<file path="config.mk">
export PLATFORM = asap7
export DESIGN_NAME = ws2812_frame_scheduler
export DESIGN_NICKNAME = d
export VERILOG_FILES = /design/src/rtl/ws2812_pkg.sv /design/src/rtl/rr_arbiter2.sv /design/src/rtl/ws2812_frame_scheduler.sv
export SDC_FILE = /design/constraint.sdc
export NUM_CORES = 1
export LEC_CHECK = 0
export BUFFER_PORTS_ARGS = -buffer_cell BUFx2_ASAP7_75t_R
export CAP_MARGIN = 5
export CORE_ASPECT_RATIO = 0.8
export CORE_UTILIZATION = 50
export CORNER = TC
export DETAILED_ROUTE_END_ITERATION = 8
export PLACE_DENSITY = 0.86
export SLEW_MARGIN = 20
export SYNTH_ARGS = -nofsm -noshare
export SYNTH_HDL_FRONTEND = slang
export SYNTH_HIERARCHICAL = 1
export SYNTH_MINIMUM_KEEP_SIZE = 0
export SYNTH_SLANG_ARGS = --single-unit
</file>
<file path="constraint.sdc">
# times in ps, capacitances in fF
create_clock -name clk -period 285 [get_ports clk]
set_input_delay 57 -clock clk [delete_from_list [all_inputs] [get_ports clk]]
set_output_delay 57 -clock clk [all_outputs]
set_load 3 [all_outputs]
</file>
<file path="src/rtl/ws2812_pkg.sv">
// rtl/ws2812_pkg.sv - shared types and constants for the WS2812 frame scheduler
//
// Purpose: scheduler state encoding, colour-byte type and the default frame
// geometry shared by ws2812_frame_scheduler and its testbench.
// Ports: none (package).

package ws2812_pkg;

   typedef enum logic [2:0] {
      ST_IDLE,
      ST_LOAD,
      ST_START,
      ST_STREAM,
      ST_HOLDOFF
   } sched_state_t;

   // Colour bytes per LED; the source maps rgb_index 0..2 onto GRB order.
   localparam int BYTES_PER_LED = 3;

   localparam int DEFAULT_LEDS           = 40;
   localparam int DEFAULT_HOLDOFF_CYCLES = 1200000;

   typedef logic [7:0] color_byte_t;

endpackage

</file>
<file path="src/rtl/rr_arbiter2.sv">
// rtl/rr_arbiter2.sv - two-way round-robin arbiter with pointer update strobe
//
// Purpose: picks a one-hot winner between two level requests. On a tie the
// source that was not served last wins; a sole requester always wins.
// Ports:
//   clk, rst_n   clock, asynchronous active-low reset
//   req[1:0]     request levels
//   update       strobe: record served_src as the last source served
//   served_src   index of the source just served (0 or 1)
//   grant[1:0]   combinational one-hot winner (0 when no request)

module rr_arbiter2 (
   input  logic       clk,
   input  logic       rst_n,
   input  logic [1:0] req,
   input  logic       update,
   input  logic       served_src,
   output logic [1:0] grant
);

   // Index of the last served source. Reset to 1 so source 0 wins the first tie.
   logic last_src;

   always_comb begin
      grant = 2'b00;
      case (req)
         2'b01:   grant = 2'b01;
         2'b10:   grant = 2'b10;
         2'b11:   grant = last_src ? 2'b01 : 2'b10;
         default: grant = 2'b00;
      endcase
   end

   always_ff @(posedge clk or negedge rst_n) begin
      if (!rst_n) begin
         last_src <= 1'b1;
      end else if (update) begin
         last_src <= served_src;
      end
   end

endmodule

</file>
<file path="src/rtl/ws2812_frame_scheduler.sv">
// rtl/ws2812_frame_scheduler.sv - frame-level arbitration and byte sequencing for ws2812_output
//
// Purpose: grants one of two pixel sources, walks led_index/rgb_index over a
// full frame, registers each returned byte for the driver and enforces the
// latch holdoff between frames.
// Optional feature macro: WS2812_SCHED_STATS_EN adds frame_count[15:0].
// Ports:
//   clk, rst_n           clock, asynchronous active-low reset
//   src_req[1:0]         per-source frame request (level)
//   src_grant[1:0]       one-hot grant held for the whole frame
//   src_frame_done[1:0]  one-cycle pulse to the granted source after its last byte
//   led_index            LED currently addressed
//   rgb_index[1:0]       byte within the LED, 0..2
//   src0_data/src1_data  bytes from the sources, combinational on the indices
//   drv_start            one-cycle pulse launching the driver
//   drv_data[7:0]        registered byte presented to the driver
//   drv_data_req         driver pulse: drv_data consumed, prepare the next byte
//   frame_count[15:0]    completed frames, wraps (WS2812_SCHED_STATS_EN only)

module ws2812_frame_scheduler
   import ws2812_pkg::*;
#(
   parameter int LEDS           = DEFAULT_LEDS,
   parameter int HOLDOFF_CYCLES = DEFAULT_HOLDOFF_CYCLES,
   localparam int LED_W         = (LEDS > 1) ? $clog2(LEDS) : 1,
   localparam int HOLD_W        = (HOLDOFF_CYCLES > 1) ? $clog2(HOLDOFF_CYCLES) : 1
) (
   input  logic              clk,
   input  logic              rst_n,
   input  logic [1:0]        src_req,
   output logic [1:0]        src_grant,
   output logic [1:0]        src_frame_done,
   output logic [LED_W-1:0]  led_index,
   output logic [1:0]        rgb_index,
   input  color_byte_t       src0_data,
   input  color_byte_t       src1_data,
   output logic              drv_start,
   output color_byte_t       drv_data,
   input  logic              drv_data_req
`ifdef WS2812_SCHED_STATS_EN
   ,
   output logic [15:0]       frame_count
`endif
);

   localparam logic [LED_W-1:0]  LAST_LED = LED_W'(LEDS - 1);
   localparam logic [1:0]        LAST_RGB = 2'(BYTES_PER_LED - 1);
   localparam logic [HOLD_W-1:0] HOLD_INIT = HOLD_W'(HOLDOFF_CYCLES - 1);

   sched_state_t      state;
   logic [HOLD_W-1:0] hold_cnt;
   logic              load_pending;   // indices moved last cycle; capture the new byte now
   logic [1:0]        arb_grant;
   logic              is_last;
   logic              frame_end;
   color_byte_t       src_byte;

   // Only the granted source is ever looked at.
   assign src_byte  = src_grant[1] ? src1_data : src0_data;
   assign is_last   = (led_index == LAST_LED) && (rgb_index == LAST_RGB);
   assign frame_end = (state == ST_STREAM) && drv_data_req && is_last;

   rr_arbiter2 u_arb (
      .clk        (clk),
      .rst_n      (rst_n),
      .req        (src_req),
      .update     (frame_end),
      .served_src (src_grant[1]),
      .grant      (arb_grant)
   );

   always_ff @(posedge clk or negedge rst_n) begin
      if (!rst_n) begin
         state          <= ST_IDLE;
         src_grant      <= 2'b00;
         src_frame_done <= 2'b00;
         drv_start      <= 1'b0;
         drv_data       <= '0;
         led_index      <= '0;
         rgb_index      <= 2'd0;
         hold_cnt       <= '0;
         load_pending   <= 1'b0;
      end else begin
         drv_start      <= 1'b0;
         src_frame_done <= 2'b00;
         case (state)
            ST_IDLE: begin
               if (|src_req) begin
                  src_grant <= arb_grant;
                  led_index <= '0;
                  rgb_index <= 2'd0;
                  state     <= ST_LOAD;
               end
            end
            // The source has had a cycle to settle on index 0; capture it so the
            // byte and the drv_start pulse are both visible during START.
            ST_LOAD: begin
               drv_data  <= src_byte;
               drv_start <= 1'b1;
               state     <= ST_START;
            end
            ST_START: begin
               load_pending <= 1'b0;
               state        <= ST_STREAM;
            end
            ST_STREAM: begin
               if (load_pending) begin
                  drv_data     <= src_byte;
                  load_pending <= 1'b0;
               end
               if (drv_data_req) begin
                  if (is_last) begin
                     src_frame_done <= src_grant;
                     src_grant      <= 2'b00;
                     led_index      <= '0;
                     rgb_index      <= 2'd0;
                     hold_cnt       <= HOLD_INIT;
                     state          <= ST_HOLDOFF;
                  end else begin
                     load_pending <= 1'b1;
                     if (rgb_index == LAST_RGB) begin
                        rgb_index <= 2'd0;
                        led_index <= led_index + LED_W'(1);
                     end else begin
                        rgb_index <= rgb_index + 2'd1;
                     end
                  end
               end
            end
            ST_HOLDOFF: begin
               if (hold_cnt == '0) begin
                  state <= ST_IDLE;
               end else begin
                  hold_cnt <= hold_cnt - HOLD_W'(1);
               end
            end
            default: state <= ST_IDLE;
         endcase
      end
   end

`ifdef WS2812_SCHED_STATS_EN
   // Counts in step with the src_frame_done pulse being registered.
   always_ff @(posedge clk or negedge rst_n) begin
      if (!rst_n) begin
         frame_count <= 16'h0000;
      end else if (frame_end) begin
         frame_count <= frame_count + 16'h0001;
      end
   end
`endif

endmodule

</file>
# Word-level counts from Yosys, hierarchy flattened
# Cells that the tools add are included.
# totals
register_bits,47
in_bits,21
output_inout_bits,21
word_cells,80
# classes
addsub,3
n_eq_ne,16
n_mux,35
reduce_logical,16
# ops
cell,n
$mux W21,3
$pmux W21 S2,1
$mux W6,4
$mux W2,11
$logic_not A21 Y1,1
$sub A21 B1 Y21 const B,1
$mux W8,2
$pmux W8 S2,1
$reduce_and A4 Y1,4
$pmux W3 S5,1
$mux W3,4
$ne A2 B2 Y1 const B,6
$pmux W6 S2,1
$pmux W2 S2,2
$reduce_bool A2 Y1,4
$add A6 B1 Y6 const B,1
$eq A2 B2 Y1 const B,3
$eq A3 B2 Y1 const B,2
$eq A6 B6 Y1 const B,1
$pmux W2 S3,1
$eq A3 B1 Y1 const B,1
$eq A3 B3 Y1 const B,1
$logic_and A1 B1 Y1,3
$logic_not A3 Y1,1
other kinds (8),10

# Logic depth before layout (Yosys ltp)
# Gate-level depths: netlist of run 1.
# depth
depth_word,5
mapped_depth,8
mapped_depth_nobuf,6

# Hierarchy
# Netlist of run 1, hierarchy kept.
# by_module_without_submodules
module,instances,cells_each,area_per_inst_um2,seq_area_each_um2
ws2812_frame_scheduler,1,279,38.914,17.438
rr_arbiter2,1,7,0.875,0.379

# Worst setup path before layout of run 1
# No wires, ideal clock.
# synth_timing
path_kind,register -> register
startpoint,reg hold_cnt[0]
endpoint,reg hold_cnt[12]
setup_ps,21.3
arrival_ps,276.6
slack_ps,-12.8
stages_incl_launch_ff,8
period_less_slack_ps,297.8
path_cell_list,DFFASRHQNx1 AND5x2 AND3x1 BUFx6f AO21x2 BUFx6f AND2x6 AO221x1
# synth_between
elab_chain_cells,3
# synth_rtl
element,line_no,text
"start, declared",ws2812_frame_scheduler.sv:51,logic [HOLD_W-1:0] hold_cnt;
"start signal, assigned",ws2812_frame_scheduler.sv:134,hold_cnt <= hold_cnt - HOLD_W'(1);
$sub A21 B1 Y21 or $logic_not A21 Y1 (tied branches),"ws2812_frame_scheduler.sv:134, ws2812_frame_scheduler.sv:131",
$mux W21 or $ne A2 B2 Y1 (tied branches),n/a,
$pmux W21 S2 or $reduce_and A4 Y1 (tied branches),n/a,
# Several ways; a longest one is shown, not always the timed one. The select of a mux whose other input is x is not followed.
# A chain may end at the register's enable or synchronous reset.

# Worst setup path in the final report of run 1
# layout_timing
startpoint,reg state[2]
endpoint,reg led_index[1]
# layout_between
elab_chain_cells,3
# layout_rtl
element,line_no,text
"start, declared",ws2812_frame_scheduler.sv:50,sched_state_t state;
"start signal, assigned",ws2812_frame_scheduler.sv:74,state <= ST_IDLE;
"start signal, assigned",ws2812_frame_scheduler.sv:92,state <= ST_LOAD;
"start signal, assigned",ws2812_frame_scheduler.sv:100,state <= ST_START;
$eq A3 B2 Y1 or $logic_not A3 Y1 (tied branches),ws2812_frame_scheduler.sv:86,case (state)
"$ne A3 B2 Y1 (no source line), or another cell as far along",n/a,
$reduce_and A4 Y1 (no source line),n/a,
"end signal, assigned",ws2812_frame_scheduler.sv:123,led_index <= led_index + LED_W'(1);
"end, declared",ws2812_frame_scheduler.sv:33,"output logic [LED_W-1:0] led_index,"
# Several ways; a longest one is shown, not always the timed one.

==> results.toml, run 1 <==
[finish]
fillers = 370
fin_area_um2 = 49.67
postLayoutCoreUtil = 0.6385
antenna_cells = 0
fin_nets = 425
fin_cells = 463
syn2layout_area_growth_pct = 24.84
drive_gt1_frac = 0.3358

[die]
die_h_um = 9.978
rows = 29
dieArea_um2 = 119.5
io_pins = 42
initial_utilization = 0.5114
core-area_um2 = 77.80
die_x_um = 11.97

[detailed_routing]
ant_nets = 0
m4_length_um = 85
vias_per_cell = 6.795
drc = 0
first_pass_iters = 4
first_iter_violations = 87
wl_m3_um = 384
wirelength_um = 788
wl_per_cell_um = 1.702
wirelength_m2_um = 284
vias = 3146

[critical_path]
cp.required_ps = 327
path_class = "flip-flop to flip-flop"
cp_data_arrival_time_ps = 321
worst-path-max-fanout = 8
cp-end-kind = "flip-flop"
critPathLaunchType = "flip-flop"

[placed_design]
gp_congestion = 0.5568
placed_area_um2 = 48.55
place_inst = 452
port_buffers = 41
place_hpwl_um = 599.5

[sta]
setup_tns_ps = 0
setup-violations-final = 0
grt_setup_unrepaired = "true"
period_minus_slack_ps = 278.6
hold-worst-slack_ps = 5.968
final_max_slew_viol_count = 0
finClkSkew_ps = 6.185
tightest_slew_ps = 98.28
hold_viol = 0
timing.fmax_mhz = 3589
fin_crit_sh = 0.9775
maxSlewHeadroom = 0.6929

[power]
leakagePower_uw = 0.04717
peakVddDrop_v = 0.002478
powerDensity_mw_per_mm2 = 5196

[clock_tree]
tritoncts = "built"
cts_root_buf = "BUFx2"
clock-sinks = 47
clkLatencyLatePin_ps = 57
clockBufferDepth = 2
hold_buffers = 0
cts.clk_slew.worst_paths_ps = 42
htreeDepth = 2
cts_made_buffers = 5

[logic_synthesis]
ys_seq_area_frac = 0.4478
netlist_area_um2 = 39.79
synthFlopType = "DFFASRHQNx1"
yosysTopAreaCell = "DFFASRHQNx1"
yosys-top-cells-count = "52 x INVx1, 47 x DFFASRHQNx1, 22 x AOI21x1, 16 x NAND2x1"
synthTopCellsByArea = "DFFASRHQNx1 45%, AOI21x1 6.4%, INVx1 5.7%"
synth_seq_cells = 47
synthDistinctLibCells = 37
yosys.cell_count.top_type = "INVx1"
synth_area_per_cell_um2 = 0.1391
synth_warnings = 33
async_flop_share = 1.000
synth_cells = 286
yosysTopAreaCellShare = 0.4478

[grt]
grt.overflow.total = 0
grt_pass1_wl_um = 1286
grt_pass1_vias = 2891
grt_start_max_net_pins = 27
track_usage = 0.08116

[run]
maxCapViolCount = 0

[hold_path]
hold_path.class = "primary input to asynchronous set/reset pin"

[outcome]
status = "completed"
[worst max-delay path, cell delays in order (launching register included)]
cell,delay [ps]
DFFASRHQNx1,71
INVx2,11
BUFx3,25
OR3x1,50
OA211x2,52
OA211x2,42
NOR2x1,12
[what timing repair did]
action                     CTS  global route
setup endpoints to repair    0             6
setup buffers                0             3
gates resized for setup      0             2
[stage by stage]
step	power [uW]	worst slack, ps
3_3_place_gp	161.7	-5.147
3_5_place_dp	161.9	-9.897
5_1_grt	264.5	-0.6202
2_1_floorplan	151.9	-8.545
6_report	258.1	6.401
4_1_cts	258.2	0.5093
[routing by layer]
| layer | part of all wire | track usage |
|---|---|---|
| M2 | 0.36 | 0.1856 |
| M3 | 0.49 | 0.1615 |
| M4 | 0.11 | 0.01932 |
| M5 | 0.042 | 0.03004 |
| M6 | 0 | 0 |
| M7 | 0 | 0 |
[power breakdown]
group	switching, uW	internal, uW	leakage (uW)	total [uW]
combinational	11.8	5.67	0.0379	17.5
sequential	0.305	139	0.00841	139
clock	63.6	37.8	0.000819	101
[final timing paths]
check / from / endpoint / slack [ps] / cells past startpoint
worst max-delay path: state[2]$_DFFE_PN0P_ / led_index[1]$_DFFE_PN0P_ / 6 / 6
worst min-delay path: rst_n / hold_cnt[15]$_DFFE_PN0P_ / 6 / 1
worst max register to register: state[2]$_DFFE_PN0P_ / led_index[1]$_DFFE_PN0P_ / 6 / 6
worst min register to register: drv_data[3]$_DFFE_PN0P_ / drv_data[3]$_DFFE_PN0P_ / 55 / 1
max in group asynchronous: rst_n / hold_cnt[3]$_DFFE_PN0P_ / 201 / 2
min in group clk: drv_data_req / load_pending$_DFFE_PN0P_ / 17 / 2
[state kept, by name, summed over array words and instances, names as in the netlist]
register        count
u_arb/last_src      1
drv_start           1
drv_data            8
hold_cnt           21
src_grant           2
led_index           6
src_frame_done      2
load_pending        1
state               3
rgb_index           2
[cell usage in the layout (no fill, tap or decap), types with 3 or more instances in the layout]
cell,synthesis,final
AOI211x1,3,3
AND4x1,8,8
OR5x1,3,3
OR4x1,3,3
AO32x1,6,6
BUFx2,10,47
OA21x2,10,10
OAI21x1,5,5
OR3x1,9,9
DFFASRHQNx1,47,47
AOI21x1,22,22
AO21x1,13,13
INVx1,52,51
BUFx6f,2,5
NOR2x1,8,8
AND5x1,4,4
OA211x2,14,14
BUFx3,1,34
NAND2x1,16,16
TIEHIx1,2,47
AND2x2,10,10
AND3x1,14,14
[area by class of cell]
| class | count | area (um2) | area share |
|---|---|---|---|
| multi-input cells | 169 | 18.21 | 0.3666 |
| clock inverters | 1 | 0.08748 | 0.001761 |
| flip-flops and latches | 47 | 17.82 | 0.3587 |
| well taps | 58 | 1.691 | 0.03405 |
| clock buffers | 7 | 0.6415 | 0.01291 |
| tie cells | 47 | 2.056 | 0.04139 |
| repair buffers | 80 | 6.692 | 0.1347 |
| inverters | 54 | 2.479 | 0.04990 |
[cell families (layout without fill, tap and decap cells)]
family                    count (synthesis)  after routing  synth area share
and+or+nand+nor                          82             82            0.2023
AOI/OAI and AO/OA                        83             83            0.2389
xor gates and xnor gates                  4              4           0.01612
other                                     2             47          0.002199
buffers and inverters                    68            142           0.09271
DFF                                      47             47            0.4478
No activity file was read; power rests on OpenSTA's default activity.
==> inputs of run 2 (changes only) <==
--- a/config.mk
+++ b/config.mk
@@ -12,6 +12,7 @@
 export CORNER = TC
 export DETAILED_ROUTE_END_ITERATION = 8
 export PLACE_DENSITY = 0.86
+export SETUP_SLACK_MARGIN = 50.0
 export SLEW_MARGIN = 20
 export SYNTH_ARGS = -nofsm -noshare
 export SYNTH_HDL_FRONTEND = slang
==> run 2 against run 1 <==
  * Non-clock buffer count up 38
  * Design area up 9.3%
  * Maximum frequency down 0.14%
  * Sequential share of layout area down 3.1 points
  * Via count up 8.4%
  * Combinational power up 8%
  * First-iteration DRC count up 47%
  * Clock skew up 0.21 ps
  * Die area unchanged
  * Critical path type unchanged
  * Highest routed layer unchanged
==> results.toml, run 2 (synthesis gave the netlist of run 1 again) <==
[detailed_routing]
wirelength_um = 979
m4_length_um = 104
wirelength_m2_um = 317
wl_per_cell_um = 1.950
wl_m3_um = 528
first_iter_violations = 128
vias_per_cell = 6.793
ant_nets = 0
first_pass_iters = 4
vias = 3410
drc = 0

[finish]
drive_gt1_frac = 0.4234
final_cell_mix = "67 x BUFx3, 47 x DFFASRHQNx1, 47 x TIEHIx1, 42 x INVx1, 39 x BUFx2"
largest_register_ffs = 21
reg_top3 = "hold_cnt (21), drv_data (8), led_index (6)"
antenna_cells = 0
fin_nets = 464
max_flop_register = "hold_cnt"
postLayoutCoreUtil = 0.6981
syn2layout_area_growth_pct = 36.50
layout_commonest_cell = "BUFx3"

[sta]
finClkSkew_ps = 6.397
final_max_slew_viol_count = 0
setup_tns_ps = 0
maxSlewHeadroom = 0.5770
timing.fmax_mhz = 3584
setup-violations-final = 0
setup_ws_ps = 6.012
fin_crit_sh = 0.9789
tightest_slew_ps = 135.4
period_minus_slack_ps = 279.0
grt_setup_unrepaired = "true"
hold_viol = 0

[die]
initial_utilization = 0.5114
die_x_um = 11.97
rows = 29
io_pins = 42
dieArea_um2 = 119.5
die_h_um = 9.978
core-area_um2 = 77.80

[grt]
grt_start_max_net_pins = 28
grt.overflow.total = 0
track_usage = 0.08827
grt_pass1_vias = 2989
grt_pass1_wl_um = 1389

[placed_design]
port_buffers = 41
gp_congestion = 0.5380
place_hpwl_um = 602.8
pre_cts_slack_ps = -6.559

[clock_tree]
cts_made_buffers = 5
clockBufferDepth = 2
clkLatencyLatePin_ps = 58
hold_buffers = 0
htreeDepth = 2
cts.clk_slew.worst_paths_ps = 46
tritoncts = "built"
clock-sinks = 47
cts_root_buf = "BUFx2"

[critical_path]
r2r-end = "led_index[1]$_DFFE_PN0P_"
critPathLaunchType = "flip-flop"
startpoint = "state[0]$_DFFE_PN0P_"
rrSetupSlack_ps = 6
ff2ff_path_depth = 6
cp.required_ps = 326
path_class = "flip-flop to flip-flop"
cp-end-kind = "flip-flop"
cp_data_arrival_time_ps = 320
r2r_start = "state[0]$_DFFE_PN0P_"
worst-path-max-fanout = 5

[hold_path]
hold_path.class = "primary input to asynchronous set/reset pin"

[power]
powerDensity_mw_per_mm2 = 4567
leakagePower_uw = 0.05919
peakVddDrop_v = 0.002601

[outcome]
status = "completed"

[run]
maxCapViolCount = 0
[run 2: metal layers]
metal / up-vias / track usage / share of wire
M1: 1249 / - / -
M2: 1847 / 0.2033 / 0.32
M3: 284 / 0.1780 / 0.54
M4: 30 / 0.01703 / 0.11
M5: 0 / 0.03180 / 0.030
M6: 0 / 0 / 0
M7: - / 0 / 0
[run 2: metrics by stage]
stage	total power (uW)	hold WS (ps)	instances	instance area, um2
4_1_cts	244.8	15.03	482	52.07
3_5_place_dp	162.3	57.85	446	48.01
2_1_floorplan	152.0	30.33	331	41.96
5_1_grt	253.6	12.58	502	54.31
3_3_place_gp	161.9	57.26	446	48.01
6_report	248.0	12.04	502	54.31
[run 2: what timing repair did]
item | 4_1_cts | 5_1_grt
pin swaps | 20 | 15
setup buffers | 28 | 19
endpoints found under the setup margin | 51 | 53
gates cloned | 0 | 1
gates resized for setup | 30 | 14
[run 2: area by class of cell]
class                           instances  area (um2)
Clock inverter                          2      0.1458
Tap cell                               58       1.691
Sequential cell                        47       17.82
Fill cell                             324       23.49
Multi-Input combinational cell        170       18.66
Tie cell                               47       2.056
Inverter                               54       2.668
Clock buffer                            6      0.4374
Timing Repair Buffer                  118       10.83
[run 2: where the power goes]
group	switching [uW]	leakage, uW	internal, uW
clock network	65.4	0.000563	24.5
logic	12.7	0.0502	6.15
registers	0.315	0.00841	139
total	78.5	0.0592	169
[run 2: critical path: stages, from the launching register on]
cell and delay [ps]:
DFFASRHQNx1 80, BUFx6f 29, AND2x4 22, AO22x2 32
OA211x2 45, OA211x2 42, NOR2x1 11
[run 2: how the worst max path moves through the flow]
stage / cells after the start / slack (ps) / endpoint
after floorplan: 7 / -8 / hold_cnt[12]$_DFFE_PN0P_
after global placement: 5 / -0.7 / hold_cnt[19]$_DFFE_PN0P_
after detailed placement: 5 / -7 / hold_cnt[19]$_DFFE_PN0P_
after CTS: 6 / 13 / hold_cnt[5]$_DFFE_PN0P_
after global routing: 5 / 4 / hold_cnt[5]$_DFFE_PN0P_
final: 6 / 6 / led_index[1]$_DFFE_PN0P_
==> inputs of run 3 (changes only) <==
--- a/config.mk
+++ b/config.mk
@@ -8,9 +8,11 @@
 export BUFFER_PORTS_ARGS = -buffer_cell BUFx2_ASAP7_75t_R
 export CAP_MARGIN = 5
 export CORE_ASPECT_RATIO = 0.8
+export CORE_MARGIN = 1.5
 export CORE_UTILIZATION = 50
 export CORNER = TC
 export DETAILED_ROUTE_END_ITERATION = 8
+export GPL_TIMING_DRIVEN = 0
 export PLACE_DENSITY = 0.86
 export SETUP_SLACK_MARGIN = 50.0
 export SLEW_MARGIN = 20
==> run 3 against run 2 <==
  * Utilization grew 1.5 points
  * Non-clock buffer count grew 1
  * The flow now finishes with violations (setup timing)
  * Cell count is the same
  * Sequential power is essentially flat
  * Maximum frequency shrank 5.2%
  * Sequential share of layout area shrank 0.70 points
  * Register-to-register slack lost 15 ps
  * Setup slack lost 15 ps
  * Highest routed layer unchanged
  * Design area grew 2.2%
  * Global-route usage shrank 1.0 points
  * Sequential cell count is the same
==> results.toml, run 3 (synthesis gave the netlist of run 1 again) <==
[detailed_routing]
vias = 3466
wl_per_cell_um = 1.960
wirelength_um = 984
ant_nets = 0
wl_m3_um = 518
first_iter_violations = 79
drc = 0
first_pass_iters = 4
vias_per_cell = 6.904
m4_length_um = 103
wirelength_m2_um = 328

[die]
core-area_um2 = 77.80
die_h_um = 10.98
io_pins = 42
initial_utilization = 0.5114
die_x_um = 12.97
dieArea_um2 = 142.4
rows = 29

[finish]
syn2layout_area_growth_pct = 39.46
reg_top3 = "hold_cnt (21), drv_data (8), led_index (6)"
fin_nets = 464
drive_gt1_frac = 0.4302
max_flop_register = "hold_cnt"
final_cell_mix = "57 x BUFx3, 47 x DFFASRHQNx1, 47 x TIEHIx1, 42 x INVx1, 42 x BUFx2"
antenna_cells = 0
ff_latch_area_um2 = 17.82
multiInputGateArea_um2 = 18.92
fillers = 331
layout_commonest_cell = "BUFx3"
largest_register_ffs = 21
postLayoutCoreUtil = 0.7133

[critical_path]
worst-path-max-fanout = 8
crit_slowest_cell = "DFFASRHQNx1"
critPathLaunchType = "flip-flop"
crit_path_cell_trace = "BUFx6f -> INVx4 -> OR5x1 -> OR5x1 -> AND2x6 -> INVx6 -> OA211x2"
r2r_start = "rgb_index[0]$_DFFE_PN0P_"
cp-end-kind = "flip-flop"
cpPeakStageDelay_ps = 72
worst-path-buf-inv = 3
ff2ff_path_depth = 7
r2r-end = "hold_cnt[5]$_DFFE_PN0P_"
path_class = "flip-flop to flip-flop"
critPathMostFrequentCell = "OR5x1"
cp.required_ps = 328
cpLargestDelayFamily = "simple AND/OR/NAND/NOR gates"
cp_data_arrival_time_ps = 338
rrSetupSlack_ps = -9

[sta]
setup_tns_ps = -64.16
maxSlewHeadroom = 0.3207
tightest_slew_ps = 217.4
setup_ws_ps = -9.383
hold-worst-slack_ps = 12.31
setup-violations-final = 15
period_minus_slack_ps = 294.4
final_max_slew_viol_count = 0
timing.fmax_mhz = 3397
grt_setup_unrepaired = "true"
hold_viol = 0
fin_crit_sh = 1.033
finClkSkew_ps = 5.996

[clock_tree]
hold_buffers = 0
clockBufferDepth = 2
clkLatencyLatePin_ps = 59
htreeDepth = 2
tritoncts = "built"
cts_made_buffers = 5
cts.clk_slew.worst_paths_ps = 44
cts_root_buf = "BUFx2"
clock-sinks = 47

[hold_path]
worstHoldPathCells = 2
hp-start = "drv_data_req"
hold_end = "load_pending$_DFFE_PN0P_"
hold_path.class = "primary input to flip-flop"

[grt]
grt_start_max_net_pins = 48
grt.overflow.total = 0
grt_pass1_wl_um = 1461
grt_pass1_vias = 3077
track_usage = 0.07788

[placed_design]
port_buffers = 41
place_hpwl_um = 575.1
gp_congestion = 0.5209
pre_cts_slack_ps = -25.49

[power]
leakagePower_uw = 0.06182
total_power_uw = 268.8
peakVddDrop_v = 0.002044
powerDensity_mw_per_mm2 = 4844

[outcome]
status = "finished with violations"
violations = "setup timing"

[run]
maxCapViolCount = 0
run 3: area by class of cell:
type / instances / share of cell area
Multi-Input combinational cell: 169 / 0.3410
Sequential cell: 47 / 0.3211
Buffer: 14 / 0.02969
Tie cell: 47 / 0.03705
Tap cell: 58 / 0.03048
Timing Repair Buffer: 105 / 0.1766
Clock inverter: 1 / 0.001314
Clock buffer: 7 / 0.01340
Inverter: 54 / 0.04940
run 3: worst reg2reg max path, stage delays in order, from the launching register on:
cell and delay [ps]:
DFFASRHQNx1 72, BUFx6f 24, INVx4 7, OR5x1 40, OR5x1 55, AND2x6 40
INVx6 14, OA211x2 28
run 3: what timing repair did:
action	4_1_cts	5_1_grt
setup endpoints to repair	51	54
setup buffers	43	20
gates resized for setup	45	19
pin swaps	24	24
cloned	1	0
hold endpoints to repair	0	0
run 3: how the worst max path moves through the flow:
stage               cells past startpoint  slack, ps                        to                     start
floorplan                               7         -8  hold_cnt[12]$_DFFE_PN0P_   hold_cnt[1]$_DFFE_PN0P_
global placement                        8        -22   hold_cnt[5]$_DFFE_PN0P_   hold_cnt[0]$_DFFE_PN0P_
detailed placement                      7        -25  hold_cnt[12]$_DFFE_PN0P_   hold_cnt[0]$_DFFE_PN0P_
CTS                                     6         -4  hold_cnt[17]$_DFFE_PN0P_  led_index[0]$_DFFE_PN0P_
global route                            7        -12   hold_cnt[5]$_DFFE_PN0P_  rgb_index[0]$_DFFE_PN0P_
finish                                  7         -9   hold_cnt[5]$_DFFE_PN0P_  rgb_index[0]$_DFFE_PN0P_
run 3: report_power, final:
part | leakage (uW) | switching [uW] | internal (uW)
sequential | 0.00841 | 0.255 | 139
combinational | 0.0525 | 12.4 | 5.68
clock | 0.000964 | 65.6 | 45.8
total | 0.0618 | 78.2 | 191
run 3: stage by stage:
step           cells  instance area, um2
2_1_floorplan    331               41.96
3_3_place_gp     430               46.64
3_5_place_dp     430               46.64
4_1_cts          482               52.88
5_1_grt          502               55.49
6_report         502               55.49
run 3: routing by layer:
| metal | track usage | part of all wire | up-vias |
|---|---|---|---|
| M6 | 0 | 0 | 0 |
| M1 | - | - | 1248 |
| M7 | 0 | 0 | - |
| M4 | 0.01631 | 0.10 | 33 |
| M2 | 0.1780 | 0.33 | 1894 |
| M5 | 0.02511 | 0.034 | 0 |
| M3 | 0.1592 | 0.53 | 291 |
